**src/rtl/execute_pkg.sv**
```systemverilog
// execute_pkg
//   Shared definitions for the execute stage slice.
//   - alu_op_e    : 3-bit ALU operation codes
//   - FWD_*       : forwarding-select encodings for the operand muxes
//   The XOR/SLL/SRL codes only do anything when ALU_EXT_OPS_EN is defined.
//   Otherwise the ALU returns 0 for them.
package execute_pkg;

  typedef enum logic [2:0] {
    ALU_ADD = 3'b000,
    ALU_SUB = 3'b001,
    ALU_AND = 3'b010,
    ALU_OR  = 3'b011,
    ALU_XOR = 3'b100,
    ALU_SLT = 3'b101,
    ALU_SLL = 3'b110,
    ALU_SRL = 3'b111
  } alu_op_e;

  localparam logic [1:0] FWD_RF  = 2'b00;
  localparam logic [1:0] FWD_WB  = 2'b01;
  localparam logic [1:0] FWD_MEM = 2'b10;

endpackage

```
**src/rtl/execute_cycle_alu.sv**
```systemverilog
// alu
//   Combinational XLEN-wide ALU used by the execute stage.
//   Arithmetic wraps modulo 2^XLEN.
//   Ports:
//     a, b   in  XLEN  operands
//     ctrl   in  3     operation select (execute_pkg::alu_op_e)
//     result out XLEN  operation result
//     zero   out 1     high when result is all zeros
//   Macro ALU_EXT_OPS_EN enables XOR, SLL and SRL (shift amount b[4:0]).
//   Without it, those codes return 0 and no shifter is built.
module alu
  import execute_pkg::*;
#(
  parameter int XLEN = 32
) (
  input  logic [XLEN-1:0] a,
  input  logic [XLEN-1:0] b,
  input  logic [2:0]      ctrl,
  output logic [XLEN-1:0] result,
  output logic            zero
);

  // Operation decode; unlisted or disabled codes fall through to zero
  always_comb begin
    result = '0;
    case (alu_op_e'(ctrl))
      ALU_ADD: result = a + b;
      ALU_SUB: result = a - b;
      ALU_AND: result = a & b;
      ALU_OR:  result = a | b;
      // SLT yields 1 or 0 in the low bit only
      ALU_SLT: result = {{(XLEN-1){1'b0}}, ($signed(a) < $signed(b))};
`ifdef ALU_EXT_OPS_EN
      ALU_XOR: result = a ^ b;
      ALU_SLL: result = a << b[4:0];
      ALU_SRL: result = a >> b[4:0];
`endif
      default: result = '0;
    endcase
  end

  assign zero = (result == '0);

endmodule

```
**src/rtl/execute_cycle.sv**
```systemverilog
// execute_cycle
//   Execute stage of a 5-stage pipeline, plus the E-to-M pipeline register.
//   - Forwarding muxes select each operand from one of three sources:
//     the register file, the writeback result, or the registered ALU result.
//   - The ALU source-B mux, the ALU itself and the branch-target adder.
//   - Branch decision (PCSrcE) and branch target (PCTargetE) are
//     combinational outputs.
//   Ports:
//     clk, rst          clock and asynchronous active-high reset
//     *E inputs         E-stage controls, operands, PC, forwarding selects
//     ResultW           writeback result (forwarding source)
//     PCSrcE, PCTargetE combinational branch outputs
//     *M outputs        registered controls and data for the M stage
//   Macro ALU_EXT_OPS_EN (passed through to alu) enables XOR/SLL/SRL.
module execute_cycle
  import execute_pkg::*;
#(
  parameter int XLEN = 32,
  parameter int REGW = 5
) (
  input  logic            clk,
  input  logic            rst,
  input  logic            RegWriteE,
  input  logic            MemWriteE,
  input  logic            ResultSrcE,
  input  logic            BranchE,
  input  logic            ALUSrcE,
  input  logic [2:0]      ALUControlE,
  input  logic [XLEN-1:0] RD1_E,
  input  logic [XLEN-1:0] RD2_E,
  input  logic [XLEN-1:0] Imm_Ext_E,
  input  logic [REGW-1:0] RD_E,
  input  logic [XLEN-1:0] PCE,
  input  logic [XLEN-1:0] PCPlus4E,
  input  logic [XLEN-1:0] ResultW,
  input  logic [1:0]      ForwardA_E,
  input  logic [1:0]      ForwardB_E,
  output logic            PCSrcE,
  output logic [XLEN-1:0] PCTargetE,
  output logic            RegWriteM,
  output logic            MemWriteM,
  output logic            ResultSrcM,
  output logic [REGW-1:0] RD_M,
  output logic [XLEN-1:0] PCPlus4M,
  output logic [XLEN-1:0] WriteDataM,
  output logic [XLEN-1:0] ALU_ResultM
);

  logic [XLEN-1:0] src_a;
  logic [XLEN-1:0] fwd_b;
  logic [XLEN-1:0] src_b;
  logic [XLEN-1:0] alu_result;
  logic            alu_zero;

  // Forwarding muxes. FWD_MEM feeds back the registered ALU result, so
  // there is no combinational loop. Code 11 is unused and falls back to
  // the register file.
  always_comb begin
    case (ForwardA_E)
      FWD_WB:  src_a = ResultW;
      FWD_MEM: src_a = ALU_ResultM;
      default: src_a = RD1_E;
    endcase
    case (ForwardB_E)
      FWD_WB:  fwd_b = ResultW;
      FWD_MEM: fwd_b = ALU_ResultM;
      default: fwd_b = RD2_E;
    endcase
  end

  assign src_b = ALUSrcE ? Imm_Ext_E : fwd_b;

  alu #(
    .XLEN(XLEN)
  ) u_alu (
    .a     (src_a),
    .b     (src_b),
    .ctrl  (ALUControlE),
    .result(alu_result),
    .zero  (alu_zero)
  );

  assign PCSrcE    = BranchE & alu_zero;
  assign PCTargetE = PCE + Imm_Ext_E;

  // E-to-M register. There is no stall or enable. Reset clears it
  // asynchronously, which drops any instruction that is in flight.
  always_ff @(posedge clk or posedge rst) begin
    if (rst) begin
      RegWriteM   <= 1'b0;
      MemWriteM   <= 1'b0;
      ResultSrcM  <= 1'b0;
      RD_M        <= '0;
      PCPlus4M    <= '0;
      WriteDataM  <= '0;
      ALU_ResultM <= '0;
    end else begin
      RegWriteM   <= RegWriteE;
      MemWriteM   <= MemWriteE;
      ResultSrcM  <= ResultSrcE;
      RD_M        <= RD_E;
      PCPlus4M    <= PCPlus4E;
      WriteDataM  <= fwd_b;
      ALU_ResultM <= alu_result;
    end
  end

endmodule

```
**config.mk**
```make
export PLATFORM = ihp-sg13g2
export DESIGN_NAME = execute_cycle
export DESIGN_NICKNAME = d
export VERILOG_FILES = /design/src/rtl/execute_pkg.sv /design/src/rtl/execute_cycle_alu.sv /design/src/rtl/execute_cycle.sv
export SDC_FILE = /design/constraint.sdc
export NUM_CORES = 1
export LEC_CHECK = 0
export BUFFER_PORTS_ARGS = -buffer_cell sg13g2_buf_2
export CAP_MARGIN = 20
export CORE_MARGIN = 20
export CORE_UTILIZATION = 35
export CTS_BUF_LIST = sg13g2_buf_16
export DETAILED_ROUTE_END_ITERATION = 10
export GPL_TIMING_DRIVEN = 0
export HOLD_SLACK_MARGIN = 0.12
export SKIP_CTS_REPAIR_TIMING = 1
export SYNTH_ARGS = -nofsm -noshare
export SYNTH_HDL_FRONTEND = slang
export SYNTH_SLANG_ARGS = --single-unit
export TNS_END_PERCENT = 30
```
**constraint.sdc**
```tcl
create_clock -name clk -period 5.1 [get_ports clk]
set_input_delay 1.02 -clock clk [delete_from_list [all_inputs] [get_ports clk]]
set_output_delay 1.02 -clock clk [all_outputs]
set_load 0.03 [all_outputs]
```
== Word level (Yosys, flattened, before mapping) ==
Index checks and enable logic that the tools add are counted.
Operators by class
  add/subtract/negate cells: 3
  order comparisons: 1
  eq/ne operators: 8
  mux-type cells: 4
  bitwise gates (word level): 3
  reduce and logical (&&, ||, !) cells: 2
Operator list (count)
  32-bit case mux with 5 select lines: 1
  32-bit case mux with 2 select lines: 2
  32-bit adder: 2
  32-bit bitwise AND: 1
  32-bit zero test: 1
  32-bit < comparator: 1
  32-bit 2-to-1 mux: 1
  32-bit OR: 1
  32-bit subtractor: 1
  3-bit by 2-bit equality test with 1-bit output, second input constant: 2
  2-bit by 1-bit equality test with 1-bit output, second input constant: 2
  2-bit equality test, second input constant: 2
  3-bit by 1-bit equality test with 1-bit output, second input constant: 1
  3-bit equality test, second input constant: 1
  3-bit zero test: 1
  1-bit bitwise AND: 1
Storage, ports and cells
  register bits: 104
  input port bits: 211
  output and inout bits: 137
  logic and storage cells: 28

== Longest topological paths before layout ==
Gate-level depths: netlist (run 1).
  depth in word-level cells: 7
  mapped depth: 27
  mapped depth without buffers: 18

== Modules after synthesis ==
From an unflattened synthesis (run 1), not the netlist that was laid out.
Unflattened totals
  cell total of the unflattened synthesis: 1830
  area, all modules: 22243.6 µm²
Modules (own cells, without submodules)
  execute_cycle: instances 1, cells each 744, area an instance 11902.4 µm², seq. area each 5094.8 µm²
  alu: instances 1, cells each 1086, area an instance 10341.2 µm², seq. area each 0.0 µm²

== Worst setup path after synthesis (run 1) ==
No wires, ideal clock.
  kind: input -> output
  start point: input port ForwardB_E[1]
  end point: output port PCSrcE
  arrival: 3.923 ns
  required time: 4.080 ns
  setup slack: 0.157 ns
  stages: 24
  buffers on the path: 6
  cells stage by stage: buf_16 > buf_16 > mux2_2 > mux2_2 > a21o_1 > buf_2 > xnor2_1 > nand4_1 > nor4_2 > a221oi_1 > buf_4 > a21o_2 > a221oi_1 > buf_2 > o21ai_1 > buf_4 > a221oi_1 > o21ai_1 > a21oi_1 > mux2_1 > a221oi_1 > o21ai_1 > nand3b_1 > nor4_2
On the way
  cells in the longest elaborated chain, start to end: 7
  elaborated cells between the ends (all ways): 12
  those cells by class: add/sub: 2; order compare: 1; eq/ne: 2; mux: 3; bitwise: 3; reduce/logical: 1
Ends and longest elaborated chain
  start: declaration: RTL line execute_cycle.sv:37  | input logic [1:0] ForwardB_E,
  2-bit equality test or 2-bit by 1-bit equality test with 1-bit output (tied branches): RTL line execute_cycle.sv:64  | case (ForwardB_E)
  32-bit case mux with 2 select lines (*): RTL line execute_cycle.sv:64
  net fwd_b[7]: RTL line execute_cycle.sv:50  | logic [XLEN-1:0] fwd_b;
  32-bit 2-to-1 mux (*): RTL line execute_cycle.sv:71  | assign src_b = ALUSrcE ? Imm_Ext_E : fwd_b;
  32-bit subtractor or 32-bit adder (tied branches): RTL line execute_cycle_alu.sv:28, execute_cycle_alu.sv:27
  32-bit case mux with 5 select lines (*): RTL line execute_cycle_alu.sv:26  | case (alu_op_e'(ctrl))
  net alu_result[29]: RTL line execute_cycle.sv:52  | logic [XLEN-1:0] alu_result;
  32-bit zero test (*): RTL line execute_cycle_alu.sv:42  | assign zero = (result == '0);
  1-bit bitwise AND (*): RTL line execute_cycle.sv:83  | assign PCSrcE = BranchE & alu_zero;
  end: declaration: RTL line execute_cycle.sv:38  | output logic PCSrcE,
The timed path passes the listed nets; every way through them passes the cells marked *.

== Final worst setup path (run 1) ==
Same ends and word-level chain as after synthesis.

==> impl_results.md, run 1 <==
- Cell depth of the worst flop-to-flop path: 23
- Nets: 2368
- Dpl ws: -1.62 ns
- Global-route wire length before repair: 97.2 mm
- Flops & latches, synth: 104
- Final worst slack: -0.607 ns
- Final Non-Filler Cells: 2163
- Pint: 2.36 mW
- Clk slew on worst S/H paths: 0.03 ns
- Post-Place Cells: 2081
- Crit-path max FO: 8
- Worst r2r src: ALU_ResultM[0]
- # rows: 65
- Levels on crit path: 31
- Most common cell in the netlist: o21ai_1
- Wire per inst: 31.6 um
- Failing checks: max-fanout violations, negative setup slack
- Worst path top cell family by delay: compound AO/OA/AOI/OAI gates
- Number of port buffers: 306
- Max stage delay cell, worst path: mux2_1
- CTS root buf: buf_16
- Dpl hpwl: 57.6 mm
- Ports: 348
- H-tree depth: 4
- Top cell type's share of synthesized area: 0.232
- GPL Wtd Cong: 0.588
- Kind of critical path: primary input to output pin
- Top post-synthesis cells by count: o21ai_1, nand2_1, nor2_1, mux2_1, a21oi_1
- Hold Violations, Final: 0
- DR vias: 13200
- Later-pin clock latency in the skew report: 0.22 ns
- CP Data Arrival Time: 4.69 ns
- Final setup violation count: 2
- Die Footprint: 84500 um2
- Drt pass-1 iters: 5
- Worst setup startpoint: ForwardB_E[1]
- Pins over their fanout limit: 1
- Crit Reg-Reg Endpoint: ALU_ResultM[31]
- Total gr overflow: 0
- Critical Path RT: 4.08 ns
- Clk pwr share: 0.217
- Core area: 61400 um2
- Largest cells by area after synthesis: dfrbpq_1, mux2_1, o21ai_1, nand2_1, nor2_1
- Post-synthesis cell area: 22000 um2
- Antenna Nets Post-Route: 0
- Max stage delay on crit path: 0.19 ns
- Min-delay worst type: flop to flop
- Via density: 6.09
- Register-to-register setup slack: 1.52 ns
- Die Height: 291 um
- DIE WIDTH: 291 um
- N_diodes: 0
- Fin crit period: 5.71 ns
- Yosys warning count: 1
- GRT Util Overall: 0.101
- Pwr per Cell Area: 127 nW/um2
- Crit path buf inv count: 13
- Crit start category: primary input
- CTS buffer count: 17
- Layout area overhead: 25.3%
- CP endpoint kind: output pin
- Vias in the first global route: 12800
- Combinational cell fraction of total power: 0.430
- Max Clk Rate: 175 MHz
- Main synth FF type: dfrbpq_1
- Seq pwr share: 0.353
- Cells after Synth: 1691
- DRC: 0
- Syn nets: 1902
- Fill cell count: 3864
- Run status: finished with violations
- Yosys cell types: 43
- Clock sink count: 104
- Largest net degree at the start of global routing: 17
- Tapcell count: 0
- Max_slew headroom: 0.872
- Crit path to: PCSrcE
- P_sw: 1.14 mW
- Max Cap Viol: 0
- Share of cells above drive strength 1: 0.264
- Initial antenna violation count: 0
- VDD IR max: 0.00205 V
- DRT Wirelength: 68.3 mm
- Sequential fraction of the synthesis area: 0.232
- Final Slew Violations: 0
- Clock buffer depth: 2
- TritonCTS clock tree: built
- Slew of the pin with the lowest slew margin: 0.321 ns
- Sw frac: 0.326
- Pleak: 2300 nW
- Synth area leader: dfrbpq_1
- Starting density of the core: 0.358
- Syn Area/Cell: 13.0 um2
- Period utilization: 1.12
- Fin Clk Skew: 0.00346 ns
- Unrepaired setup endpoints after global routing: yes
- DR iter-0 viols: 727
worst reg2reg max path, stage delays in order, from the launching register on:
cell and delay, ns:
dfrbpq_1 0.22, mux2_2 0.13, mux2_2 0.11, mux2_1 0.10
buf_4 0.11, nand3_1 0.13, a221oi_1 0.20, a221oi_1 0.08
buf_4 0.12, a221oi_1 0.24, buf_4 0.18, a21o_2 0.12
a221oi_1 0.08, buf_2 0.12, o21ai_1 0.11, buf_4 0.13
nand2_2 0.09, buf_1 0.10, a221oi_1 0.28, nor2_2 0.14
o21ai_1 0.20, a221oi_1 0.13, or4_1 0.21, a21oi_2 0.11
per-layer routing:
metal,track usage,wire length (um),part of all wire
Metal2,0.238,34200,0.50
Metal3,0.171,31400,0.46
Metal4,0.000913,2550,0.037
Metal5,0,99,0.0015
final cells by class:
| type | instances | area (um2) | area share |
|---|---|---|---|
| buffer | 191 | 2510 | 0.0912 |
| clock buffer | 17 | 771 | 0.0280 |
| clock inverter | 8 | 43.5 | 0.00158 |
| inverter | 64 | 361 | 0.0131 |
| multi-input combinational | 1329 | 14300 | 0.520 |
| sequential | 104 | 5090 | 0.185 |
| timing repair buffer | 450 | 4440 | 0.161 |
cells in the final DEF, fill, tap and decap left out, types with 41 or more instances in the layout:
cell type and n:
nand2b_1 86, dfrbpq_1 104, buf_8 41, o21ai_1 182, a21oi_1 99, xnor2_1 63, nand2_1 152, buf_4 44
buf_2 347, mux2_1 118, nand3_1 54, inv_1 67, a21o_1 58, and2_1 55, nor2_1 153, buf_1 191
per-stage QoR:
step / setup TNS (ns) / hold slack, ns / power, mW / utilization / cell area [um2]
floorplan: 0 / 0.497 / 2.24 / - / 22000
global placement: -1.07 / 0.436 / 2.61 / 0.403 / 24800
detailed placement: -2.54 / 0.449 / 2.65 / 0.413 / 25400
CTS: -2.17 / 0.457 / 3.42 / 0.426 / 26200
global route: -1.71 / 0.492 / 3.67 / 0.449 / 27600
finish: -0.693 / 0.461 / 3.50 / 0.449 / 27600
power groups by stage:
stage | combinational, mW | sequential, mW | clock (mW)
global placement | 1.35 | 1.25 | 0
finish | 1.50 | 1.24 | 0.761
global route | 1.63 | 1.24 | 0.797
CTS | 1.41 | 1.24 | 0.770
detailed placement | 1.40 | 1.24 | 0
floorplan | 0.919 | 1.32 | 0
worst min path at each step:
stage	from	endpoint	depth (start not counted)
6_report	ALU_ResultM[27]	WriteDataM[27]	3
5_1_grt	ALU_ResultM[5]	WriteDataM[5]	2
3_5_place_dp	ALU_ResultM[27]	WriteDataM[27]	3
2_1_floorplan	ALU_ResultM[20]	WriteDataM[20]	3
4_1_cts	ALU_ResultM[27]	WriteDataM[27]	3
3_3_place_gp	ALU_ResultM[26]	WriteDataM[26]	3
kinds of logic after synthesis:
group,count (synthesis),synth area share
AOI/OAI and AO/OA,433,0.204
xor gates and xnor gates,91,0.0600
buffers and inverters,258,0.124
DFF,104,0.232
muxes,141,0.118
and+or+nand+nor,664,0.262
registers in the layout (all words and copies together), names as in the netlist:
signal,cells
WriteDataM,32
RegWriteM,1
MemWriteM,1
PCPlus4M,32
ALU_ResultM,32
ResultSrcM,1
RD_M,5
Power figures use the tool's default switching activity.
==> run 2: changes to the inputs <==
--- a/config.mk
+++ b/config.mk
@@ -8,11 +8,12 @@
 export BUFFER_PORTS_ARGS = -buffer_cell sg13g2_buf_2
 export CAP_MARGIN = 20
 export CORE_MARGIN = 20
-export CORE_UTILIZATION = 35
+export CORE_UTILIZATION = 57
 export CTS_BUF_LIST = sg13g2_buf_16
 export DETAILED_ROUTE_END_ITERATION = 10
 export GPL_TIMING_DRIVEN = 0
 export HOLD_SLACK_MARGIN = 0.12
+export PLACE_DENSITY = 0.84
 export SKIP_CTS_REPAIR_TIMING = 1
 export SYNTH_ARGS = -nofsm -noshare
 export SYNTH_HDL_FRONTEND = slang
==> impl_results.md, run 2 (synthesized netlist as in run 1, its figures left out) <==
- H-tree depth: 4
- Vias in the first global route: 12900
- Max_slew headroom: 0.864
- Global-route wire length before repair: 92.7 mm
- Ports: 348
- Pleak: 872 nW
- Later-pin clock latency in the skew report: 0.23 ns
- TritonCTS clock tree: built
- Period utilization: 1.12
- Most common cell after layout, fill and taps aside: buf_2
- Antenna Nets Post-Route: 0
- Wire per inst: 30.0 um
- VDD IR max: 0.00517 V
- Critical Path RT: 4.08 ns
- Clock sink count: 104
- Fill cell count: 1838
- Starting density of the core: 0.583
- CTS root buf: buf_16
- Share of cells above drive strength 1: 0.260
- Final Slew Violations: 0
- Largest regs: ALU_ResultM: 32 flops, PCPlus4M: 32 flops, WriteDataM: 32 flops
- Failing checks: max-fanout violations, negative setup slack
- Drt pass-1 iters: 5
- Pwr per Cell Area: 128 nW/um2
- Largest net degree at the start of global routing: 17
- Fin crit period: 5.72 ns
- DIE WIDTH: 236 um
- Crit start category: primary input
- Nets: 2358
- DR vias: 13800
- Die Footprint: 55900 um2
- Total gr overflow: 0
- Dpl hpwl: 53.1 mm
- Worst r2r src: ALU_ResultM[0]
- Fin Clk Skew: 0.0244 ns
- DRC: 0
- CTS buffer count: 17
- GRT Util Overall: 0.144
- Unrepaired setup endpoints after global routing: yes
- Final setup violation count: 2
- PnR Total Power: 3.47 mW
- DR iter-0 viols: 1080
- Register-to-register setup slack: 1.66 ns
- Hold Violations, Final: 0
- Pins over their fanout limit: 1
- Crit path to: PCSrcE
- Max stage delay on crit path: 0.24 ns
- Run status: finished with violations
- Initial antenna violation count: 0
- Via density: 6.42
- Number of port buffers: 306
- Metal3 wire length: 28.3 mm
- Clock buffer depth: 2
- Metal4 wire len: 4.63 mm
- Die Height: 236 um
- Final worst slack: -0.619 ns
- Worst setup startpoint: ForwardB_E[1]
- Kind of critical path: primary input to output pin
- Min-delay worst type: flop to flop
- Cell depth of the worst flop-to-flop path: 23
- DRT Wirelength: 64.6 mm
- Tapcell count: 0
- Metal2 WL: 31.4 mm
- CP Data Arrival Time: 4.70 ns
- Max Clk Rate: 175 MHz
- Layout area overhead: 23.4%
- Clk slew on worst S/H paths: 0.03 ns
- GPL Wtd Cong: 0.570
- Slew of the pin with the lowest slew margin: 0.342 ns
- Crit Reg-Reg Endpoint: ALU_ResultM[31]
- Commonest non-fill, non-tap cells in the layout: buf_2, buf_1, o21ai_1, nand2_1, nor2_1
- Max stage delay cell, worst path: nor4_2
- N_diodes: 0
- Max Cap Viol: 0
- CP endpoint kind: output pin
- Dpl ws: -1.36 ns
- # rows: 51
- Most used cell, CP: buf_4
- Hold path depth: 3
- Crit-path max FO: 8
- Core area: 37800 um2
==> run 2: worst max-delay path: cells and delay by family <==
family / cells / cell delay [ns]
mux: 3 / 0.49
simple gates: 7 / 1.10
buf+inv: 11 / 1.11
compound gates: 8 / 0.98
==> run 2: area by class of cell <==
class	instances	area, um2	share of cell area
inverters	64	361	0.0133
clock inverters	8	43.5	0.00160
plain buffers	192	2500	0.0923
multi-input cells	1329	14300	0.527
clock buffers	17	771	0.0284
flip-flops and latches	104	5090	0.188
repair buffers	439	4060	0.150
==> run 2: per-stage QoR <==
| step | utilization | setup TNS (ns) | instances | hold WS (ns) | instance area (um2) |
|---|---|---|---|---|---|
| 5_1_grt | 0.719 | -1.53 | 2153 | 0.473 | 27100 |
| 2_1_floorplan | - | 0 | 1691 | 0.497 | 22000 |
| 4_1_cts | 0.694 | -1.73 | 2107 | 0.439 | 26200 |
| 6_report | 0.719 | -0.637 | 2153 | 0.439 | 27100 |
| 3_3_place_gp | 0.656 | -0.752 | 1997 | 0.424 | 24800 |
| 3_5_place_dp | 0.673 | -1.85 | 2082 | 0.431 | 25400 |
==> run 2: report_power, final <==
group / internal [mW] / switching, mW / total, mW
registers: 1.20 / 0.0333 / 1.23
logic: 0.654 / 0.829 / 1.48
clock network: 0.486 / 0.269 / 0.755
==> run 2: metal layers <==
layer | GRT usage | vias up | share of wire
Metal1 | - | 6732 | -
Metal2 | 0.351 | 6375 | 0.49
Metal3 | 0.229 | 685 | 0.44
Metal4 | 0.00904 | 20 | 0.072
Metal5 | 0.000250 | - | 0.0035
==> run 2: how the worst min path moves through the flow <==
stage | from | to | slack, ns
after global routing | ALU_ResultM[19] | WriteDataM[19] | 0.47
after detailed placement | ALU_ResultM[26] | WriteDataM[26] | 0.43
after floorplan | ALU_ResultM[20] | WriteDataM[20] | 0.50
after global placement | ALU_ResultM[22] | WriteDataM[22] | 0.42
after CTS | ALU_ResultM[26] | WriteDataM[26] | 0.44
final | ALU_ResultM[26] | WriteDataM[26] | 0.44
==> run 3: changes to the inputs <==
--- a/config.mk
+++ b/config.mk
@@ -5,7 +5,7 @@
 export SDC_FILE = /design/constraint.sdc
 export NUM_CORES = 1
 export LEC_CHECK = 0
-export BUFFER_PORTS_ARGS = -buffer_cell sg13g2_buf_2
+export BUFFER_PORTS_ARGS = -buffer_cell sg13g2_buf_4
 export CAP_MARGIN = 20
 export CORE_MARGIN = 20
 export CORE_UTILIZATION = 57
==> impl_results.md, run 3 (synthesized netlist as in run 1, its figures left out) <==
- Seq pwr share: 0.344
- TritonCTS clock tree: built
- Fin area: 29200 um2
- Pleak: 809 nW
- Via density: 6.42
- Clock sink count: 104
- Crit path buf inv count: 11
- Most common cell after layout, fill and taps aside: buf_4
- Clk pwr share: 0.211
- Starting density of the core: 0.583
- Core area: 37800 um2
- Final worst slack: -0.543 ns
- Antenna Nets Post-Route: 0
- Fin crit period: 5.64 ns
- # rows: 51
- Hold path startpoint: ALU_ResultM[22]
- Final Slew Violations: 0
- GPL Wtd Cong: 0.565
- Ports: 348
- Worst r2r src: ALU_ResultM[0]
- Share of cells above drive strength 1: 0.256
- Largest regs: ALU_ResultM: 32 flops, PCPlus4M: 32 flops, WriteDataM: 32 flops
- Number of port buffers: 306
- Most used cell, CP: buf_16
- Die Footprint: 55900 um2
- Die Height: 236 um
- Worst Hold End: WriteDataM[22]
- Max stage delay cell, worst path: nor4_2
- Global-route wire length before repair: 94.7 mm
- Largest net degree at the start of global routing: 17
- GRT Util Overall: 0.148
- CP Data Arrival Time: 4.62 ns
- H-tree depth: 4
- DRC: 0
- Vias in the first global route: 12900
- N_diodes: 0
- Placed cell area: 27100 um2
- PnR Total Power: 3.59 mW
- VDD IR max: 0.00801 V
- Final setup violation count: 3
- Run status: finished with violations
- DRT Wirelength: 66.1 mm
- CTS buffer count: 17
- Failing checks: max-fanout violations, negative setup slack
- Register-to-register setup slack: 1.71 ns
- Dpl hpwl: 54.5 mm
- Pins over their fanout limit: 1
- Fill cell count: 1671
- Max stage delay on crit path: 0.23 ns
- Clock buffer depth: 2
- Worst path top cell family by delay: simple AND/OR/NAND/NOR gates
- Max Clk Rate: 177 MHz
- Crit Reg-Reg Endpoint: ALU_ResultM[31]
- Later-pin clock latency in the skew report: 0.23 ns
- Wire per inst: 30.3 um
- Total gr overflow: 0
- DR iter-0 viols: 1263
- Critical Path RT: 4.08 ns
- Combinational cell fraction of total power: 0.445
- Commonest non-fill, non-tap cells in the layout: buf_4, buf_1, o21ai_1, nand2_1, nor2_1
- Unrepaired setup endpoints after global routing: yes
- Hold path depth: 3
- Max Cap Viol: 0
- Clk slew on worst S/H paths: 0.03 ns
- DR vias: 14000
- Pint: 2.44 mW
- Cell depth of the worst flop-to-flop path: 22
- Max_slew headroom: 0.868
- Crit-path max FO: 8
- CTS root buf: buf_16
- Initial antenna violation count: 0
- Tapcell count: 0
- Period utilization: 1.11
- Pwr per Cell Area: 123 nW/um2
- Nets: 2388
- P_sw: 1.15 mW
- Fin Clk Skew: 0.0157 ns
- Layout area overhead: 32.5%
- Sw frac: 0.320
- Hold Violations, Final: 0
- CP endpoint kind: output pin
- DIE WIDTH: 236 um
- Crit start category: primary input
- Slew of the pin with the lowest slew margin: 0.330 ns
- Drt pass-1 iters: 5
- Kind of critical path: primary input to output pin
- Min-delay worst type: flop to flop
run 3: worst reg2reg max path, stage delays in order (launching register included):
cell	delay (ns)
dfrbpq_1	0.22
mux2_2	0.12
mux2_2	0.11
mux2_1	0.09
buf_4	0.12
nand3_1	0.13
a21oi_2	0.14
a221oi_1	0.12
buf_4	0.12
a221oi_1	0.21
buf_4	0.17
a21o_2	0.12
a221oi_1	0.09
buf_2	0.12
o21ai_1	0.09
buf_4	0.13
nand2_2	0.10
a221oi_1	0.28
nor2_2	0.13
o21ai_1	0.18
a221oi_1	0.13
or4_1	0.23
a21oi_2	0.11
run 3: how the worst max path moves through the flow:
stage                        from  endpoint  cells past startpoint
finish              ForwardB_E[1]    PCSrcE                     29
detailed placement  ForwardA_E[1]    PCSrcE                     28
global route        ForwardB_E[1]    PCSrcE                     29
global placement          ALUSrcE    PCSrcE                     25
floorplan           ForwardB_E[1]    PCSrcE                     24
CTS                 ForwardA_E[1]    PCSrcE                     28
run 3: cell type report:
| type | count | area (um2) | area share |
|---|---|---|---|
| clock inverter | 8 | 43.5 | 0.00149 |
| inverter | 64 | 361 | 0.0124 |
| sequential | 104 | 5090 | 0.175 |
| buffer | 192 | 2520 | 0.0866 |
| timing repair buffer | 469 | 6060 | 0.208 |
| clock buffer | 17 | 771 | 0.0264 |
| multi-input combinational | 1329 | 14300 | 0.491 |
run 3: layer usage:
metal	up-vias	GRT usage	wire (um)
Metal5	-	0	75
Metal4	14	0.00252	4480
Metal3	737	0.238	29300
Metal2	6452	0.363	32300
Metal1	6804	-	-
run 3: per-stage QoR:
step	TNS (ns)	instances	worst slack, ns	util	hold WS [ns]
finish	-0.723	2183	-0.543	0.772	0.447
global route	-1.45	2183	-0.739	0.772	0.453
CTS	-1.57	2106	-1.27	0.738	0.447
detailed placement	-1.59	2081	-1.24	0.717	0.435
global placement	-0.711	1997	-0.572	0.700	0.429
floorplan	0	1691	0.157	-	0.497
run 3: power groups by stage:
stage | Clock [mW] | Combinational, mW | Sequential, mW
2_1_floorplan | 0 | 0.919 | 1.32
3_3_place_gp | 0 | 1.42 | 1.25
3_5_place_dp | 0 | 1.48 | 1.24
4_1_cts | 0.760 | 1.49 | 1.24
5_1_grt | 0.792 | 1.71 | 1.24
6_report | 0.759 | 1.60 | 1.24
